File: src/rtl/morra_pkg.sv
// Shared encodings for the morra arbiter: moves, round/match results and FSM states.
package morra_pkg;

  typedef enum logic [1:0] {
    MOVE_NONE    = 2'b00,
    MOVE_SASSO   = 2'b01,
    MOVE_CARTA   = 2'b10,
    MOVE_FORBICE = 2'b11
  } move_t;

  typedef enum logic [1:0] {
    MANCHE_NONE = 2'b00,
    MANCHE_P1   = 2'b01,
    MANCHE_P2   = 2'b10,
    MANCHE_DRAW = 2'b11
  } manche_t;

  typedef enum logic [1:0] {
    PARTITA_ONGOING = 2'b00,
    PARTITA_P1      = 2'b01,
    PARTITA_P2      = 2'b10,
    PARTITA_DRAW    = 2'b11
  } partita_t;

  typedef enum logic [2:0] {
    ST_IDLE,
    ST_COLLECT,
    ST_ISSUE,
    ST_CAPTURE,
    ST_REPORT,
    ST_DONE
  } state_t;

endpackage

File: src/rtl/arbitro_morra_if.sv
// Player move handshakes, core drive/return and result handshake of the morra arbiter.
interface arbitro_morra_if;
  logic       p1_valid;
  logic [1:0] p1_move;
  logic       p1_ready;
  logic       p2_valid;
  logic [1:0] p2_move;
  logic       p2_ready;
  logic [1:0] core_primo;
  logic [1:0] core_secondo;
  logic       core_inizia;
  logic [1:0] core_manche;
  logic [1:0] core_partita;
  logic       res_valid;
  logic       res_ready;
  logic [1:0] res_manche;
  logic [1:0] res_partita;

  modport slave (
    input  p1_valid, p1_move, p2_valid, p2_move, core_manche, core_partita, res_ready,
    output p1_ready, p2_ready, core_primo, core_secondo, core_inizia,
           res_valid, res_manche, res_partita
  );

  modport master (
    output p1_valid, p1_move, p2_valid, p2_move, core_manche, core_partita, res_ready,
    input  p1_ready, p2_ready, core_primo, core_secondo, core_inizia,
           res_valid, res_manche, res_partita
  );
endinterface

File: src/rtl/morra_move_slot.sv
// One-move buffer for a player: accepts a non-zero move while enabled and empty.
module morra_move_slot
  import morra_pkg::*;
(
  input  logic       clk,
  input  logic       rst,
  input  logic       i_en,
  input  logic       i_clear,
  input  logic       i_valid,
  input  logic [1:0] i_move,
  output logic       o_ready,
  output logic       o_load,
  output logic       o_full,
  output logic [1:0] o_move
);

  logic       r_full;
  logic [1:0] r_move;

  assign o_ready = i_en & ~r_full;
  // An invalid move completes the handshake but is dropped
  assign o_load  = i_valid & o_ready & (i_move != MOVE_NONE);
  assign o_full  = r_full;
  assign o_move  = r_move;

  always_ff @(posedge clk or posedge rst) begin
    if (rst) begin
      r_full <= 1'b0;
      r_move <= MOVE_NONE;
    end else if (i_clear) begin
      r_full <= 1'b0;
      r_move <= MOVE_NONE;
    end else if (o_load) begin
      r_full <= 1'b1;
      r_move <= i_move;
    end
  end

endmodule

File: src/rtl/arbitro_morra.sv
// Morra round arbiter: collects both moves, drives the core for one cycle, reports the result.
//   state   | meaning
//   IDLE    | after reset, waiting for START
//   COLLECT | gathering moves, timeout counter runs with one move pending
//   ISSUE   | one cycle driving the move pair to the core
//   CAPTURE | core results registered, buffers cleared
//   REPORT  | result offered until RES_READY
//   DONE    | match decided, waiting for START
module arbitro_morra
  import morra_pkg::*;
#(
  parameter int TIMEOUT_CYCLES = 16
) (
  input  logic            clk,
  input  logic            rst,
  input  logic            i_start,
  output logic            o_timeout,
  output logic            o_busy,
  arbitro_morra_if.slave  bus
);

  localparam int            CW      = $clog2(TIMEOUT_CYCLES + 1);
  localparam logic [CW-1:0] CNT_MAX = CW'(TIMEOUT_CYCLES);

  state_t        r_state, w_next;
  logic [CW-1:0] r_cnt, w_cnt_next;
  logic [1:0]    r_res_manche, r_res_partita;

  logic       w_start, w_collect, w_clear, w_timeout;
  logic       w_ready1, w_load1, w_full1, w_full1_nxt;
  logic       w_ready2, w_load2, w_full2, w_full2_nxt;
  logic [1:0] w_move1, w_move2;

  // Gated so that every output is 0 while reset is held
  assign w_start     = i_start & ~rst;
  assign w_collect   = (r_state == ST_COLLECT);
  assign w_full1_nxt = w_full1 | w_load1;
  assign w_full2_nxt = w_full2 | w_load2;
  // A second move landing on the terminal-count edge wins over the timeout
  assign w_timeout   = w_collect & ~w_start & (r_cnt == CNT_MAX) &
                       (w_full1 ^ w_full2) & ~w_load1 & ~w_load2;
  assign w_clear     = w_start | w_timeout | (r_state == ST_CAPTURE);

  morra_move_slot u_slot1 (
    .clk(clk), .rst(rst), .i_en(w_collect), .i_clear(w_clear),
    .i_valid(bus.p1_valid), .i_move(bus.p1_move),
    .o_ready(w_ready1), .o_load(w_load1), .o_full(w_full1), .o_move(w_move1)
  );

  morra_move_slot u_slot2 (
    .clk(clk), .rst(rst), .i_en(w_collect), .i_clear(w_clear),
    .i_valid(bus.p2_valid), .i_move(bus.p2_move),
    .o_ready(w_ready2), .o_load(w_load2), .o_full(w_full2), .o_move(w_move2)
  );

  always_ff @(posedge clk or posedge rst) begin
    if (rst) begin
      r_state       <= ST_IDLE;
      r_cnt         <= '0;
      r_res_manche  <= MANCHE_NONE;
      r_res_partita <= PARTITA_ONGOING;
    end else begin
      r_state <= w_next;
      r_cnt   <= w_cnt_next;
      if (r_state == ST_CAPTURE && !w_start) begin
        r_res_manche  <= bus.core_manche;
        r_res_partita <= bus.core_partita;
      end
    end
  end

  always_comb begin
    w_next           = r_state;
    w_cnt_next       = '0;
    bus.core_primo   = MOVE_NONE;
    bus.core_secondo = MOVE_NONE;
    bus.core_inizia  = w_start;
    bus.res_valid    = 1'b0;
    case (r_state)
      ST_IDLE: ;
      ST_COLLECT: begin
        if (w_full1_nxt && w_full2_nxt)
          w_next = ST_ISSUE;
        else if (!w_timeout && (w_full1_nxt ^ w_full2_nxt))
          w_cnt_next = (r_cnt == CNT_MAX) ? r_cnt : r_cnt + 1'b1;
      end
      ST_ISSUE: begin
        bus.core_primo   = w_move1;
        bus.core_secondo = w_move2;
        w_next           = ST_CAPTURE;
      end
      ST_CAPTURE: w_next = ST_REPORT;
      ST_REPORT: begin
        bus.res_valid = 1'b1;
        if (bus.res_ready)
          w_next = (r_res_partita != PARTITA_ONGOING) ? ST_DONE : ST_COLLECT;
      end
      ST_DONE: ;
      default: w_next = ST_IDLE;
    endcase
    if (w_start) begin
      w_next           = ST_COLLECT;
      w_cnt_next       = '0;
      bus.core_primo   = MOVE_NONE;
      bus.core_secondo = MOVE_NONE;
    end
  end

  assign o_busy          = (r_state != ST_IDLE) && (r_state != ST_DONE);
  assign o_timeout       = w_timeout;
  assign bus.p1_ready    = w_ready1;
  assign bus.p2_ready    = w_ready2;
  assign bus.res_manche  = r_res_manche;
  assign bus.res_partita = r_res_partita;

endmodule

File: src/flat_wrapper.sv
// flat-port wrapper written by rule: the top's interface ports become plain ports
module arbitro_morra_flat import morra_pkg::*;
#(
  parameter int TIMEOUT_CYCLES = 16
)
  (clk, rst, i_start, o_timeout, o_busy, bus_p1_valid, bus_p1_move, bus_p2_valid, bus_p2_move, bus_core_manche, bus_core_partita, bus_res_ready, bus_p1_ready, bus_p2_ready, bus_core_primo, bus_core_secondo, bus_core_inizia, bus_res_valid, bus_res_manche, bus_res_partita);
  arbitro_morra_if bus_i ();
  input  logic clk;
  input  logic rst;
  input  logic i_start;
  output logic o_timeout;
  output logic o_busy;
  input wire logic [$bits(bus_i.p1_valid)-1:0] bus_p1_valid;
  input wire logic [$bits(bus_i.p1_move)-1:0] bus_p1_move;
  input wire logic [$bits(bus_i.p2_valid)-1:0] bus_p2_valid;
  input wire logic [$bits(bus_i.p2_move)-1:0] bus_p2_move;
  input wire logic [$bits(bus_i.core_manche)-1:0] bus_core_manche;
  input wire logic [$bits(bus_i.core_partita)-1:0] bus_core_partita;
  input wire logic [$bits(bus_i.res_ready)-1:0] bus_res_ready;
  output wire logic [$bits(bus_i.p1_ready)-1:0] bus_p1_ready;
  output wire logic [$bits(bus_i.p2_ready)-1:0] bus_p2_ready;
  output wire logic [$bits(bus_i.core_primo)-1:0] bus_core_primo;
  output wire logic [$bits(bus_i.core_secondo)-1:0] bus_core_secondo;
  output wire logic [$bits(bus_i.core_inizia)-1:0] bus_core_inizia;
  output wire logic [$bits(bus_i.res_valid)-1:0] bus_res_valid;
  output wire logic [$bits(bus_i.res_manche)-1:0] bus_res_manche;
  output wire logic [$bits(bus_i.res_partita)-1:0] bus_res_partita;
  assign bus_i.p1_valid = bus_p1_valid;
  assign bus_i.p1_move = bus_p1_move;
  assign bus_i.p2_valid = bus_p2_valid;
  assign bus_i.p2_move = bus_p2_move;
  assign bus_i.core_manche = bus_core_manche;
  assign bus_i.core_partita = bus_core_partita;
  assign bus_i.res_ready = bus_res_ready;
  assign bus_p1_ready = bus_i.p1_ready;
  assign bus_p2_ready = bus_i.p2_ready;
  assign bus_core_primo = bus_i.core_primo;
  assign bus_core_secondo = bus_i.core_secondo;
  assign bus_core_inizia = bus_i.core_inizia;
  assign bus_res_valid = bus_i.res_valid;
  assign bus_res_manche = bus_i.res_manche;
  assign bus_res_partita = bus_i.res_partita;
  arbitro_morra #(.TIMEOUT_CYCLES(TIMEOUT_CYCLES)) u_core (.clk(clk), .rst(rst), .i_start(i_start), .o_timeout(o_timeout), .o_busy(o_busy), .bus(bus_i));
endmodule
File: config.mk
export PLATFORM = ihp-sg13g2
export DESIGN_NAME = arbitro_morra_flat
export DESIGN_NICKNAME = d
export VERILOG_FILES = /design/src/rtl/morra_pkg.sv /design/src/rtl/arbitro_morra_if.sv /design/src/rtl/morra_move_slot.sv /design/src/rtl/arbitro_morra.sv /design/src/flat_wrapper.sv
export SDC_FILE = /design/constraint.sdc
export NUM_CORES = 1
export LEC_CHECK = 0
export ABC_CLOCK_PERIOD_IN_PS = 1400
export CORE_MARGIN = 20
export CORE_UTILIZATION = 45
export DETAILED_ROUTE_END_ITERATION = 7
export DONT_BUFFER_PORTS = 1
export PLACE_DENSITY = 0.72
export SYNTH_ARGS = -nofsm -noshare
export SYNTH_HDL_FRONTEND = slang
export SYNTH_SLANG_ARGS = --single-unit
File: constraint.sdc
create_clock -name clk -period 1.4 [get_ports clk]
set_input_delay 0.07 -clock clk [delete_from_list [all_inputs] [get_ports clk]]
set_output_delay 0.07 -clock clk [all_outputs]
set_load 0.02 [all_outputs]
# --- Yosys cells after proc, flatten, opt, wreduce, memory -nomap -nowiden ---
# Cells that the tools add are included.
op_classes:
  n_addsub: 1
  n_eq_ne: 11
  muxes: 23
  n_bitwise: 24
  reduce_logical: 15
ops:
  columns: ["cell", "count"]
  rows:
  - ["$mux 5", 5]
  - ["$mux 2", 8]
  - ["$pmux 3 s5", 1]
  - ["$and 1x1->1", 12]
  - ["$mux 3", 4]
  - ["$reduce_bool 2->1", 5]
  - ["$eq 3x2->1 const B", 2]
  - ["$eq 3x3->1 const B", 2]
  - ["$not 1->1", 6]
  - ["$add 5x1->5 const B", 1]
  - ["$eq 5x5->1 const B", 1]
  - ["$mux 1", 5]
  - ["$ne 5x4->1 const B", 1]
  - ["$logic_and 1x1->1", 4]
  - ["$or 1x1->1", 4]
  - ["$eq 3x1->1 const B", 1]
  - ["$logic_not 3->1", 1]
  - ["$ne 3x1->1 const B", 1]
  - ["$ne 3x2->1 const B", 1]
  - ["$ne 3x3->1 const B", 1]
  - ["$reduce_and 3->1", 1]
  - ["$reduce_bool 3->1", 1]
  - ["$logic_not 1->1", 2]
  - ["$ne 2x1->1 const B", 1]
  - ["other kinds (2)", 3]
totals:
  register_bits: 18
  input_bits: 14
  out_inout_bits: 14
  word_cells: 82

# --- Longest topological paths before layout ---
# Gate-level depths: netlist of the first run.
logic_depth:
  depth_word: 14
  mapped_depth: 5
  ltp_nobuf: 4

# --- Cells and area by module ---
# A second synthesis of the first run with hierarchy kept.
unflattened:
  hier_cells: 112
  area_unflattened_um2: 1830.7
modules_own_cells:
  columns: ["mod", "instances", "cells_each", "area_per_inst_um2", "seq_area_each_um2"]
  rows:
  - ["arbitro_morra", 1, 76, 1271.8, 587.9]
  - ["morra_move_slot", 2, 18, 279.4, 147.0]

# --- Worst setup path after synthesis of the first run ---
# Ideal clock, no wire load.
synth_timing:
  path_type: "register -> register"
  from: "register u_core.r_cnt[0]"
  to: "register u_core.r_cnt[1]"
  arrival_ns: 0.792
  required_ns: 1.270
  setup_slack_ns: 0.479
  stages_incl_launch_ff: 5
  n_path_buf: 0
  path_cell_list: "dfrbpq_1 nor3_1 nand2_1 a221oi_1 nor3_1"
synth_via:
  elab_chain_len: 11
  word_cells_on_any_way: 14
synth_lines:
  columns: ["item", "line_no", "source"]
  rows:
  - ["start: declaration", "arbitro_morra.sv:26", "logic [CW-1:0] r_cnt, w_cnt_next;"]
  - ["start signal: assignment", "arbitro_morra.sv:64", "r_cnt <= w_cnt_next;"]
  - ["$eq 5x5->1", "arbitro_morra.sv:40, arbitro_morra.sv:85", null]
  - ["$and 1x1->1 (2 in a row)", "arbitro_morra.sv:40", "assign w_timeout = w_collect & ~w_start & (r_cnt == CNT_MAX) &"]
  - ["$and 1x1->1 (2 in a row)", "arbitro_morra.sv:41", "(w_full1 ^ w_full2) & ~w_load1 & ~w_load2;"]
  - ["$logic_not 1->1", "arbitro_morra.sv:84", "else if (!w_timeout && (w_full1_nxt ^ w_full2_nxt))"]
  - ["$logic_and 1x1->1", "arbitro_morra.sv:84", null]
  - ["$mux 5", "arbitro_morra.sv:84", null]
  - ["$mux 5", "arbitro_morra.sv:82", "if (w_full1_nxt && w_full2_nxt)"]
  - ["$mux 5", "arbitro_morra.sv:79", "case (r_state)"]
  - ["$mux 5", "arbitro_morra.sv:101", "if (w_start) begin"]
# Parallel ways exist; a longest one is shown, timed or not. The select of a mux whose other input is x is not followed.
# A chain may end at the register's enable or synchronous reset.

# --- Worst setup path in the final report of the first run ---
layout_timing:
  from: "register u_core.r_state[0]"
  to: "output o_timeout"
layout_via:
  elab_chain_len: 7
  word_cells_on_any_way: 14
layout_lines:
  columns: ["item", "line_no", "source"]
  rows:
  - ["start: declaration", "arbitro_morra.sv:25", "state_t r_state, w_next;"]
  - ["start signal: assignment", "arbitro_morra.sv:63", "r_state <= w_next;"]
  - ["$eq 3x1->1 (*)", "arbitro_morra.sv:36", "assign w_collect = (r_state == ST_COLLECT);"]
  - ["$and 1x1->1", "morra_move_slot.sv:20", "assign o_ready = i_en & ~r_full;"]
  - ["$and 1x1->1 (2 in a row)", "morra_move_slot.sv:22", "assign o_load = i_valid & o_ready & (i_move != MOVE_NONE);"]
  - ["$not 1->1", "arbitro_morra.sv:41", null]
  - ["$and 1x1->1", "arbitro_morra.sv:41", null]
  - ["$and 1x1->1 (*)", "arbitro_morra.sv:41", null]
  - ["end: declaration", "flat_wrapper.sv:11", "output logic o_timeout;"]
# Mark *: on every way between the ends. The rest lies on a longest branch, timed or not.

==> flow_summary.ini, run 1 <==
[routing]
drc = 0
wl_per_cell_um = 26.8
dr_wl_metal3_um = 1510
highest_layer = Metal4
viasPerCell = 6.18
drtAntennaViolNets = 0
dr.pass1.iters = 4
dr_wl_metal4_um = 71
vias = 785
totalWireLength_um = 3410
initialDrtViolationCount = 64
drt-metal2-wl_um = 1830

[run]
maxCapViolations = 0

[clock_tree]
root_buffer = buf_2
path_clk_slew_ps = 60
clock_latency_ps = 190
clock_sinks = 18
cts_tree = built
numCtsBuffers = 5
post-cts-setup-buffer-count = 0
htreeDepth = 2
cts_max_path_buffers = 2

[worst_setup_path]
crit_required_ps = 1330
cp_cell_sequence = nand2b_2, nor3_2, inv_1, nor3_1, buf_1
critPathLaunchType = register
end_kind = output port
critPathKind = register to output port
cp.arrival_ps = 1130
max_stage_delay_ps = 290
crit_fanout = 8
reg2reg_slack_ps = 300
cp_slowest_cell = dfrbpq_1

[grt]
antenna_found_initial = 0
grt_pass1_vias = 755
grt_overflow = 0
gr-usage-all-layers = 0.0484
grt_pass1_wl_um = 5360
grt_max_degree = 9

[timing]
drv_fanout = 0
fmax_mhz = 833
worstMarginPinSlew_ps = 389
final-hold-violation-count = 0
finalSetupViolations = 0
maxSlewViolCount = 0
setup_tns_ps = 0
slew-limit-headroom = 0.845
whs_ps = 42.2
final.setup_skew_ps = 6.95
grt_setup_unrepaired = false
post-route-min-period_ps = 1200
fin_crit_sh = 0.857

[power]
leakagePower_nw = 104
powerDensity_mw_per_mm2 = 904
pwr-share-clk = 0.105
netSwitchingFraction = 0.313
power_frac_seq = 0.606
intPower_w = 0.00124
power.switching_w = 0.000564
combPwrFrac = 0.289
peakVddDrop_v = 0.00862

[synth]
avgSynthCellArea_sq_um = 16.3
synth_area_leaders = dfrbpq_1 (49%), nor3_1 (7.6%), nand2b_1 (5.1%)
netlist_area_sq_mm = 0.00179
synth_commonest_cells = dfrbpq_1 (18), nor3_1 (15), nand2b_1 (10), nand2_1 (8), nor2_1 (7)
synth_most_common_cell = dfrbpq_1
ys_ff_latch = 18
synth_nets = 124
ys_seq_area_frac = 0.492
yosysTopAreaCell = dfrbpq_1
synth-main-ff-cell = dfrbpq_1
synthCells = 110
synth-warning-count = 1
ys_types = 24
synth_top_area_frac = 0.492

[floorplanning]
die_h_um = 103
die_w_um = 103
start_util = 0.502
pin_count = 28
dieArea_sq_mm = 0.0106
rows = 15
taps = 0
core_area_sq_mm = 0.00357

[finish]
antenna_cells = 0
nNetsFinal = 141
drive_above_1_share = 0.0630
fillers = 212
syn2layout_area_growth_pct = 11.2

[placement]
port_buffers = 0
dp_hpwl_um = 2620
gp_congestion = 0.523

[outcome]
status = completed

[worst_hold_path]
hold_class = input pin to register
==> registers in the layout, indices dropped and copies added (netlist names) <==
| signal | count |
|---|---|
| u_core.r_state | 3 |
| u_core.bus.res_partita | 2 |
| u_core.u_slot2.o_move | 2 |
| u_core.bus.res_manche | 2 |
| u_core.u_slot2.o_full | 1 |
| u_core.u_slot1.o_full | 1 |
| u_core.r_cnt | 5 |
| u_core.u_slot1.o_move | 2 |
==> cell families after synthesis <==
family / share of synthesized area
buf+inv: 0.0243
flops: 0.492
compound gates: 0.0912
mux: 0.0405
xor+xnor: 0.0567
simple gates: 0.295
==> power by group through the flow <==
stage	Clock, W	Combinational [W]	Sequential, W
finish	0.000188	0.000521	0.00109
global route	0.000219	0.000581	0.00111
CTS	0.000196	0.000514	0.00109
detailed placement	0	0.000500	0.00110
global placement	0	0.000487	0.00110
floorplan	0	0.000444	0.00105
==> repair_timing <==
action	in CTS	in global routing
resized for setup	0	1
endpoints found under the hold margin	6	2
hold buffers	6	2
setup endpoints to repair	0	1
==> area by class of cell <==
cell class	count	area, sq um	area share
Multi-Input combinational cell	86	873	0.438
Timing Repair Buffer	12	160	0.0801
Inverter	4	21.8	0.0109
Clock buffer	5	45.4	0.0228
Clock inverter	2	10.9	0.00546
Sequential cell	18	882	0.443
==> metrics by stage <==
stage / total power [W] / area, sq um / std cells / util / setup slack [ps]
detailed placement: 0.00160 / 1800 / 112 / 0.504 / 308
global placement: 0.00159 / 1800 / 112 / 0.504 / 305
CTS: 0.00180 / 1950 / 125 / 0.548 / 82.0
floorplan: 0.00149 / 1790 / 110 / - / 479
global route: 0.00191 / 1990 / 127 / 0.559 / 43.6
finish: 0.00180 / 1990 / 127 / 0.559 / 200
==> routing by layer <==
layer / vias to the layer above / global-route usage
Metal1: 429 / -
Metal2: 343 / 0.119
Metal3: 13 / 0.0797
Metal4: 0 / 0
Metal5: - / 0
==> worst paths after layout <==
kind	endpoint	cells after the start	from
worst max-delay path	o_timeout	5	u_core.r_state[0]
worst min-delay path	u_core.r_state[0]	2	bus_res_ready
worst max register to register	u_core.u_slot2.o_move[1]	5	u_core.r_state[2]
worst min register to register	u_core.u_slot2.o_move[0]	2	u_core.u_slot2.o_move[0]
max in group asynchronous	u_core.r_cnt[3]	2	rst
min in group asynchronous	u_core.bus.res_partita[0]	1	rst
==> worst max-delay path, delay by kind of cell, from the launching register on <==
kind | cells | cell delay (ps)
flops | 1 | 290
buf+inv | 2 | 260
simple gates | 3 | 390
==> cells in the final DEF (no fill, tap or decap) <==
cell type / netlist / routed
o21ai_1: 6 / 6
buf_2: 0 / 5
buf_1: 1 / 4
inv_1: 4 / 6
xor2_1: 4 / 4
nor3_1: 15 / 14
a221oi_1: 3 / 3
a21oi_1: 6 / 6
nor2b_1: 4 / 4
or2_1: 1 / 1
dfrbpq_1: 18 / 18
nor4_1: 2 / 2
and3_1: 1 / 1
nand4_1: 2 / 2
nor2_1: 7 / 7
xnor2_1: 3 / 3
dlygate4sd3_1: 0 / 8
nand3_1: 2 / 2
a22oi_1: 1 / 1
nand2b_2: 1 / 1
nor2b_2: 1 / 1
nor3_2: 0 / 1
nand2_1: 8 / 8
mux2_1: 4 / 4
nand2b_1: 10 / 10
and2_1: 5 / 5
Power figures use the tool's default switching activity.
==> inputs of run 2 (changes only) <==
--- a/config.mk
+++ b/config.mk
@@ -10,7 +10,7 @@
 export CORE_UTILIZATION = 45
 export DETAILED_ROUTE_END_ITERATION = 7
 export DONT_BUFFER_PORTS = 1
-export PLACE_DENSITY = 0.72
+export SKIP_LAST_GASP = 1
 export SYNTH_ARGS = -nofsm -noshare
 export SYNTH_HDL_FRONTEND = slang
 export SYNTH_SLANG_ARGS = --single-unit
==> run 2 against run 1 <==
Non-clock buffer count shrank 1. Clock skew is essentially flat. Global-route usage shrank 0.14 points. First-iteration DRC count grew 31%. Total power shrank 0.65%. Critical path depth is the same. Cell area shrank 0.82%. Final cell count shrank 0.79%. Die area is the same. Setup slack lost 44 ps. Register-to-register slack is essentially flat. Sequential power is essentially flat.
==> flow_summary.ini, run 2 (synthesis gave the netlist of run 1 again) <==
[finish]
top_register = u_core.r_cnt
final-seq-area_sq_um = 882
multi_input_area_sq_um = 873
utilization = 0.554
syn2layout_area_growth_pct = 10.3
final_common_cell = dfrbpq_1
stdcell_count = 126
largestRegisters = u_core.r_cnt (5), u_core.r_state (3)
final_cell_mix = dfrbpq_1 (18), nor3_1 (14), nand2b_1 (10)
nNetsFinal = 140
antenna_cells = 0
largest_register_ffs = 5
drive_above_1_share = 0.0635
fillers = 198

[routing]
initialDrtViolationCount = 84
drc = 0
wl_per_cell_um = 26.5
drtAntennaViolNets = 0
totalWireLength_um = 3340
dr.pass1.iters = 4
vias = 804
viasPerCell = 6.38

[grt]
grt.busiest_layer = Metal2
gr-usage-all-layers = 0.0471
metal4_usage = 0
grt_pass1_wl_um = 5410
grt_util_metal3 = 0.0776
grt_max_degree = 9
antenna_found_initial = 0
grt_pass1_vias = 824
metal2_usage = 0.115
grt_overflow = 0

[worst_setup_path]
crit_required_ps = 1330
critPathLaunchType = register
cp_cell_sequence = nand2b_2, nor3_2, inv_1, nor3_1, buf_1
crit_buf_inv = 2
worst_path_dominant_cell_family = simple AND/OR/NAND/NOR gates
max_stage_delay_ps = 290
cp.arrival_ps = 1170
cp_slowest_cell = dfrbpq_1
end_kind = output port
crit_fanout = 8
critPathKind = register to output port

[timing]
slew-limit-headroom = 0.865
fin_crit_sh = 0.889
grt_setup_unrepaired = false
worstMarginPinSlew_ps = 338
post-route-min-period_ps = 1240
fmax_mhz = 804
setup_tns_ps = 0
finalSetupViolations = 0
drv_fanout = 0
maxSlewViolCount = 0
final-hold-violation-count = 0
whs_ps = 20.5
final.setup_skew_ps = 6.81

[worst_hold_path]
hold_class = input pin to register

[floorplanning]
dieArea_sq_mm = 0.0106
taps = 0
pin_count = 28
die_h_um = 103
rows = 15
core_area_sq_mm = 0.00357
start_util = 0.502
die_w_um = 103

[power]
powerDensity_mw_per_mm2 = 906
leakagePower_nw = 108
peakVddDrop_v = 0.00679

[clock_tree]
root_buffer = buf_2
cts_max_path_buffers = 2
path_clk_slew_ps = 50
cts_tree = built
clock_sinks = 18
clock_latency_ps = 190
htreeDepth = 2
numCtsBuffers = 5

[run]
maxCapViolations = 0

[placement]
gp_congestion = 0.508
port_buffers = 0
dp_hpwl_um = 2550
place_inst = 112

[outcome]
status = completed
## run 2: path summary, 6_finish.rpt
path	from	endpoint	slack, ps	cells after the start
min in group asynchronous	rst	u_core.r_state[2]	150	1
min	bus_core_manche[0]	u_core.bus.res_manche[0]	20	1
min reg2reg	u_core.u_slot2.o_move[0]	u_core.u_slot2.o_move[0]	310	2
max reg2reg	u_core.r_cnt[0]	u_core.u_slot1.o_move[1]	300	4
max	u_core.r_state[0]	o_timeout	160	5
max in group asynchronous	rst	u_core.r_cnt[1]	990	2
## run 2: repair_timing
action	in CTS	in global routing
endpoints found under the hold margin	4	3
resized for setup	0	1
endpoints found under the setup margin	0	1
hold buffers	4	3
setup buffers	0	0
## run 2: metal layers
metal | share of wire | wire length, um
Metal2 | 0.52 | 1750
Metal3 | 0.46 | 1520
Metal4 | 0.021 | 71
Metal5 | 0 | 0
## run 2: area by class of cell
class | count | area share
Sequential cell | 18 | 0.446
Clock inverter | 2 | 0.00551
Multi-Input combinational cell | 86 | 0.442
Clock buffer | 5 | 0.0230
Inverter | 4 | 0.0110
Timing Repair Buffer | 11 | 0.0725
## run 2: power breakdown
| part | internal [W] | switching (W) |
|---|---|---|
| clock | 0.0000752 | 0.000112 |
| sequential | 0.000938 | 0.000158 |
| combinational | 0.000222 | 0.000285 |
| total | 0.00124 | 0.000554 |
## run 2: per-stage QoR
step | instance area, sq um | worst slack, ps | total power, W
floorplan | 1790 | 479 | 0.00149
global placement | 1800 | 299 | 0.00158
detailed placement | 1800 | 293 | 0.00159
CTS | 1920 | 71.4 | 0.00179
global route | 1980 | 11.6 | 0.00190
finish | 1980 | 156 | 0.00179
==> inputs of run 3 (changes only) <==
--- a/config.mk
+++ b/config.mk
@@ -6,10 +6,10 @@
 export NUM_CORES = 1
 export LEC_CHECK = 0
 export ABC_CLOCK_PERIOD_IN_PS = 1400
-export CORE_MARGIN = 20
 export CORE_UTILIZATION = 45
 export DETAILED_ROUTE_END_ITERATION = 7
 export DONT_BUFFER_PORTS = 1
+export SETUP_SLACK_MARGIN = 0.5
 export SKIP_LAST_GASP = 1
 export SYNTH_ARGS = -nofsm -noshare
 export SYNTH_HDL_FRONTEND = slang
==> run 3 against run 2 <==
Clock power grew 3%. Critical endpoint is now u_core.u_slot1.o_move[1]. Core utilization increased by 8.1 points. Clock skew is essentially flat. Sequential share of layout area fell by 7.2 points. Sequential power about the same. Clock-buffer cell count unchanged. Register-to-register slack better by 130 ps.
==> flow_summary.ini, run 3 (synthesis gave the netlist of run 1 again) <==
[worst_setup_path]
r2r_cells = 5
critPathKind = register to register
reg2reg_to = u_core.u_slot1.o_move[1]
crit_fanout = 7
cp.arrival_ps = 1040
crit_required_ps = 1470
end_kind = register
critPathLaunchType = register
reg2reg_slack_ps = 430
r2r_start = u_core.r_state[1]

[timing]
fin_crit_sh = 0.695
setup_tns_ps = 0
post-route-min-period_ps = 973
final.setup_skew_ps = 6.63
finalSetupViolations = 0
maxSlewViolCount = 0
final-hold-violation-count = 0
slew-limit-headroom = 0.862
fmax_mhz = 1030
worstMarginPinSlew_ps = 346
grt_setup_unrepaired = true
drv_fanout = 0

[outcome]
status = completed

[routing]
dr_wl_metal3_um = 1400
wl_per_cell_um = 26.2
initialDrtViolationCount = 135
viasPerCell = 6.11
drtAntennaViolNets = 0
drc = 0
dr_wl_metal4_um = 151
dr.pass1.iters = 4
drt-metal2-wl_um = 2510
totalWireLength_um = 4070
vias = 947

[placement]
dp_hpwl_um = 2500
placed_cell_area_sq_mm = 0.00181
gp_congestion = 0.526
place_inst = 111
port_buffers = 0

[finish]
top_register = u_core.r_cnt
final_common_cell = buf_1
largestRegisters = u_core.r_cnt (5), u_core.r_state (3)
stdcell_count = 155
finalInstanceArea_sq_mm = 0.00240
fillers = 200
syn2layout_area_growth_pct = 33.9
drive_above_1_share = 0.355
largest_register_ffs = 5
antenna_cells = 0
nNetsFinal = 169
final_cell_mix = buf_1 (21), buf_2 (14), nor3_2 (12)

[power]
peakVddDrop_v = 0.00877
leakagePower_nw = 99.4
power.switching_w = 0.000700
powerDensity_mw_per_mm2 = 884
power_frac_seq = 0.515
netSwitchingFraction = 0.330
intPower_w = 0.00142
combPwrFrac = 0.394
pwr-share-clk = 0.091

[floorplanning]
pin_count = 28
dieArea_sq_mm = 0.00962
core_area_sq_mm = 0.00377
taps = 0
rows = 16
start_util = 0.475
die_h_um = 98.1
die_w_um = 98.1

[clock_tree]
clock_latency_ps = 200
path_clk_slew_ps = 60
cts_tree = built
root_buffer = buf_2
htreeDepth = 2
numCtsBuffers = 5
cts_max_path_buffers = 2
clock_sinks = 18

[worst_hold_path]
min_from = bus_res_ready
hold_class = input pin to register
hold_depth = 2
min_to = u_core.r_state[0]

[grt]
grt_max_degree = 9
gr-usage-all-layers = 0.0614
grt_pass1_wl_um = 6030
antenna_found_initial = 0
grt_pass1_vias = 920
grt_overflow = 0

[run]
maxCapViolations = 0
==> run 3: cell count changes in the layout (fill, tap and decap cells not counted), moves of 3 or more <==
cell and delta:
buf_1 +17, nor3_1 -11, nor3_2 +11, buf_2 +9, dfrbpq_1 -9, dfrbpq_2 +9
and2_1 -4, and2_2 +4, nand2_1 -3, nand2_2 +3, nor2b_1 -3, nor2b_2 +3
==> run 3: power by group through the flow <==
stage	logic (W)	clock network (W)	registers, W
floorplan	0.000451	0	0.00105
global placement	0.000496	0	0.00110
detailed placement	0.000501	0	0.00111
CTS	0.000683	0.000195	0.00109
global route	0.000918	0.000225	0.00110
finish	0.000835	0.000193	0.00109
==> run 3: how the worst max path moves through the flow <==
stage | startpoint | endpoint | slack [ps] | cells after the start
after floorplan | u_core.r_state[0] | u_core.bus.res_partita[0] | 510 | 4
after global placement | u_core.r_state[2] | u_core.u_slot2.o_move[0] | 350 | 5
after detailed placement | u_core.r_state[2] | u_core.u_slot1.o_move[0] | 330 | 5
after CTS | u_core.r_state[1] | o_timeout | 430 | 4
after global routing | u_core.r_state[1] | o_timeout | 360 | 4
final | u_core.r_state[1] | u_core.u_slot1.o_move[1] | 430 | 5
==> run 3: timing repair <==
item | 4_1_cts | 5_1_grt
setup buffers | 16 | 13
hold buffers | 7 | 1
endpoints found under the hold margin | 7 | 1
pin swaps | 8 | 15
setup endpoints to repair | 23 | 24
resized for setup | 28 | 18
==> run 3: worst max-delay path: stages, from the launching register on <==
cell	delay [ps]
dfrbpq_2	210
nand2b_2	120
buf_4	110
nor4_2	220
nand2_1	90
a21oi_1	100
==> run 3: through the flow <==
| stage | hold WS, ps | power, W | setup slack [ps] | utilization |
|---|---|---|---|---|
| 2_1_floorplan | 175 | 0.00150 | 512 | - |
| 3_3_place_gp | 181 | 0.00160 | 347 | 0.478 |
| 3_5_place_dp | 187 | 0.00161 | 333 | 0.478 |
| 4_1_cts | 3.61 | 0.00197 | 430 | 0.584 |
| 5_1_grt | 5.61 | 0.00225 | 363 | 0.636 |
| 6_report | 36.9 | 0.00212 | 427 | 0.636 |
==> run 3: cell type report <==
class | instances | area (sq um) | share of cell area
Clock buffer | 5 | 45.4 | 0.0189
Clock inverter | 2 | 10.9 | 0.00454
Inverter | 4 | 29.0 | 0.0121
Multi-Input combinational cell | 86 | 1010 | 0.422
Sequential cell | 18 | 898 | 0.374
Timing Repair Buffer | 40 | 403 | 0.168
==> run 3: routing by layer <==
metal	GRT usage	share of wire
Metal2	0.188	0.62
Metal3	0.0731	0.34
Metal5	0	0
Metal4	0	0.037
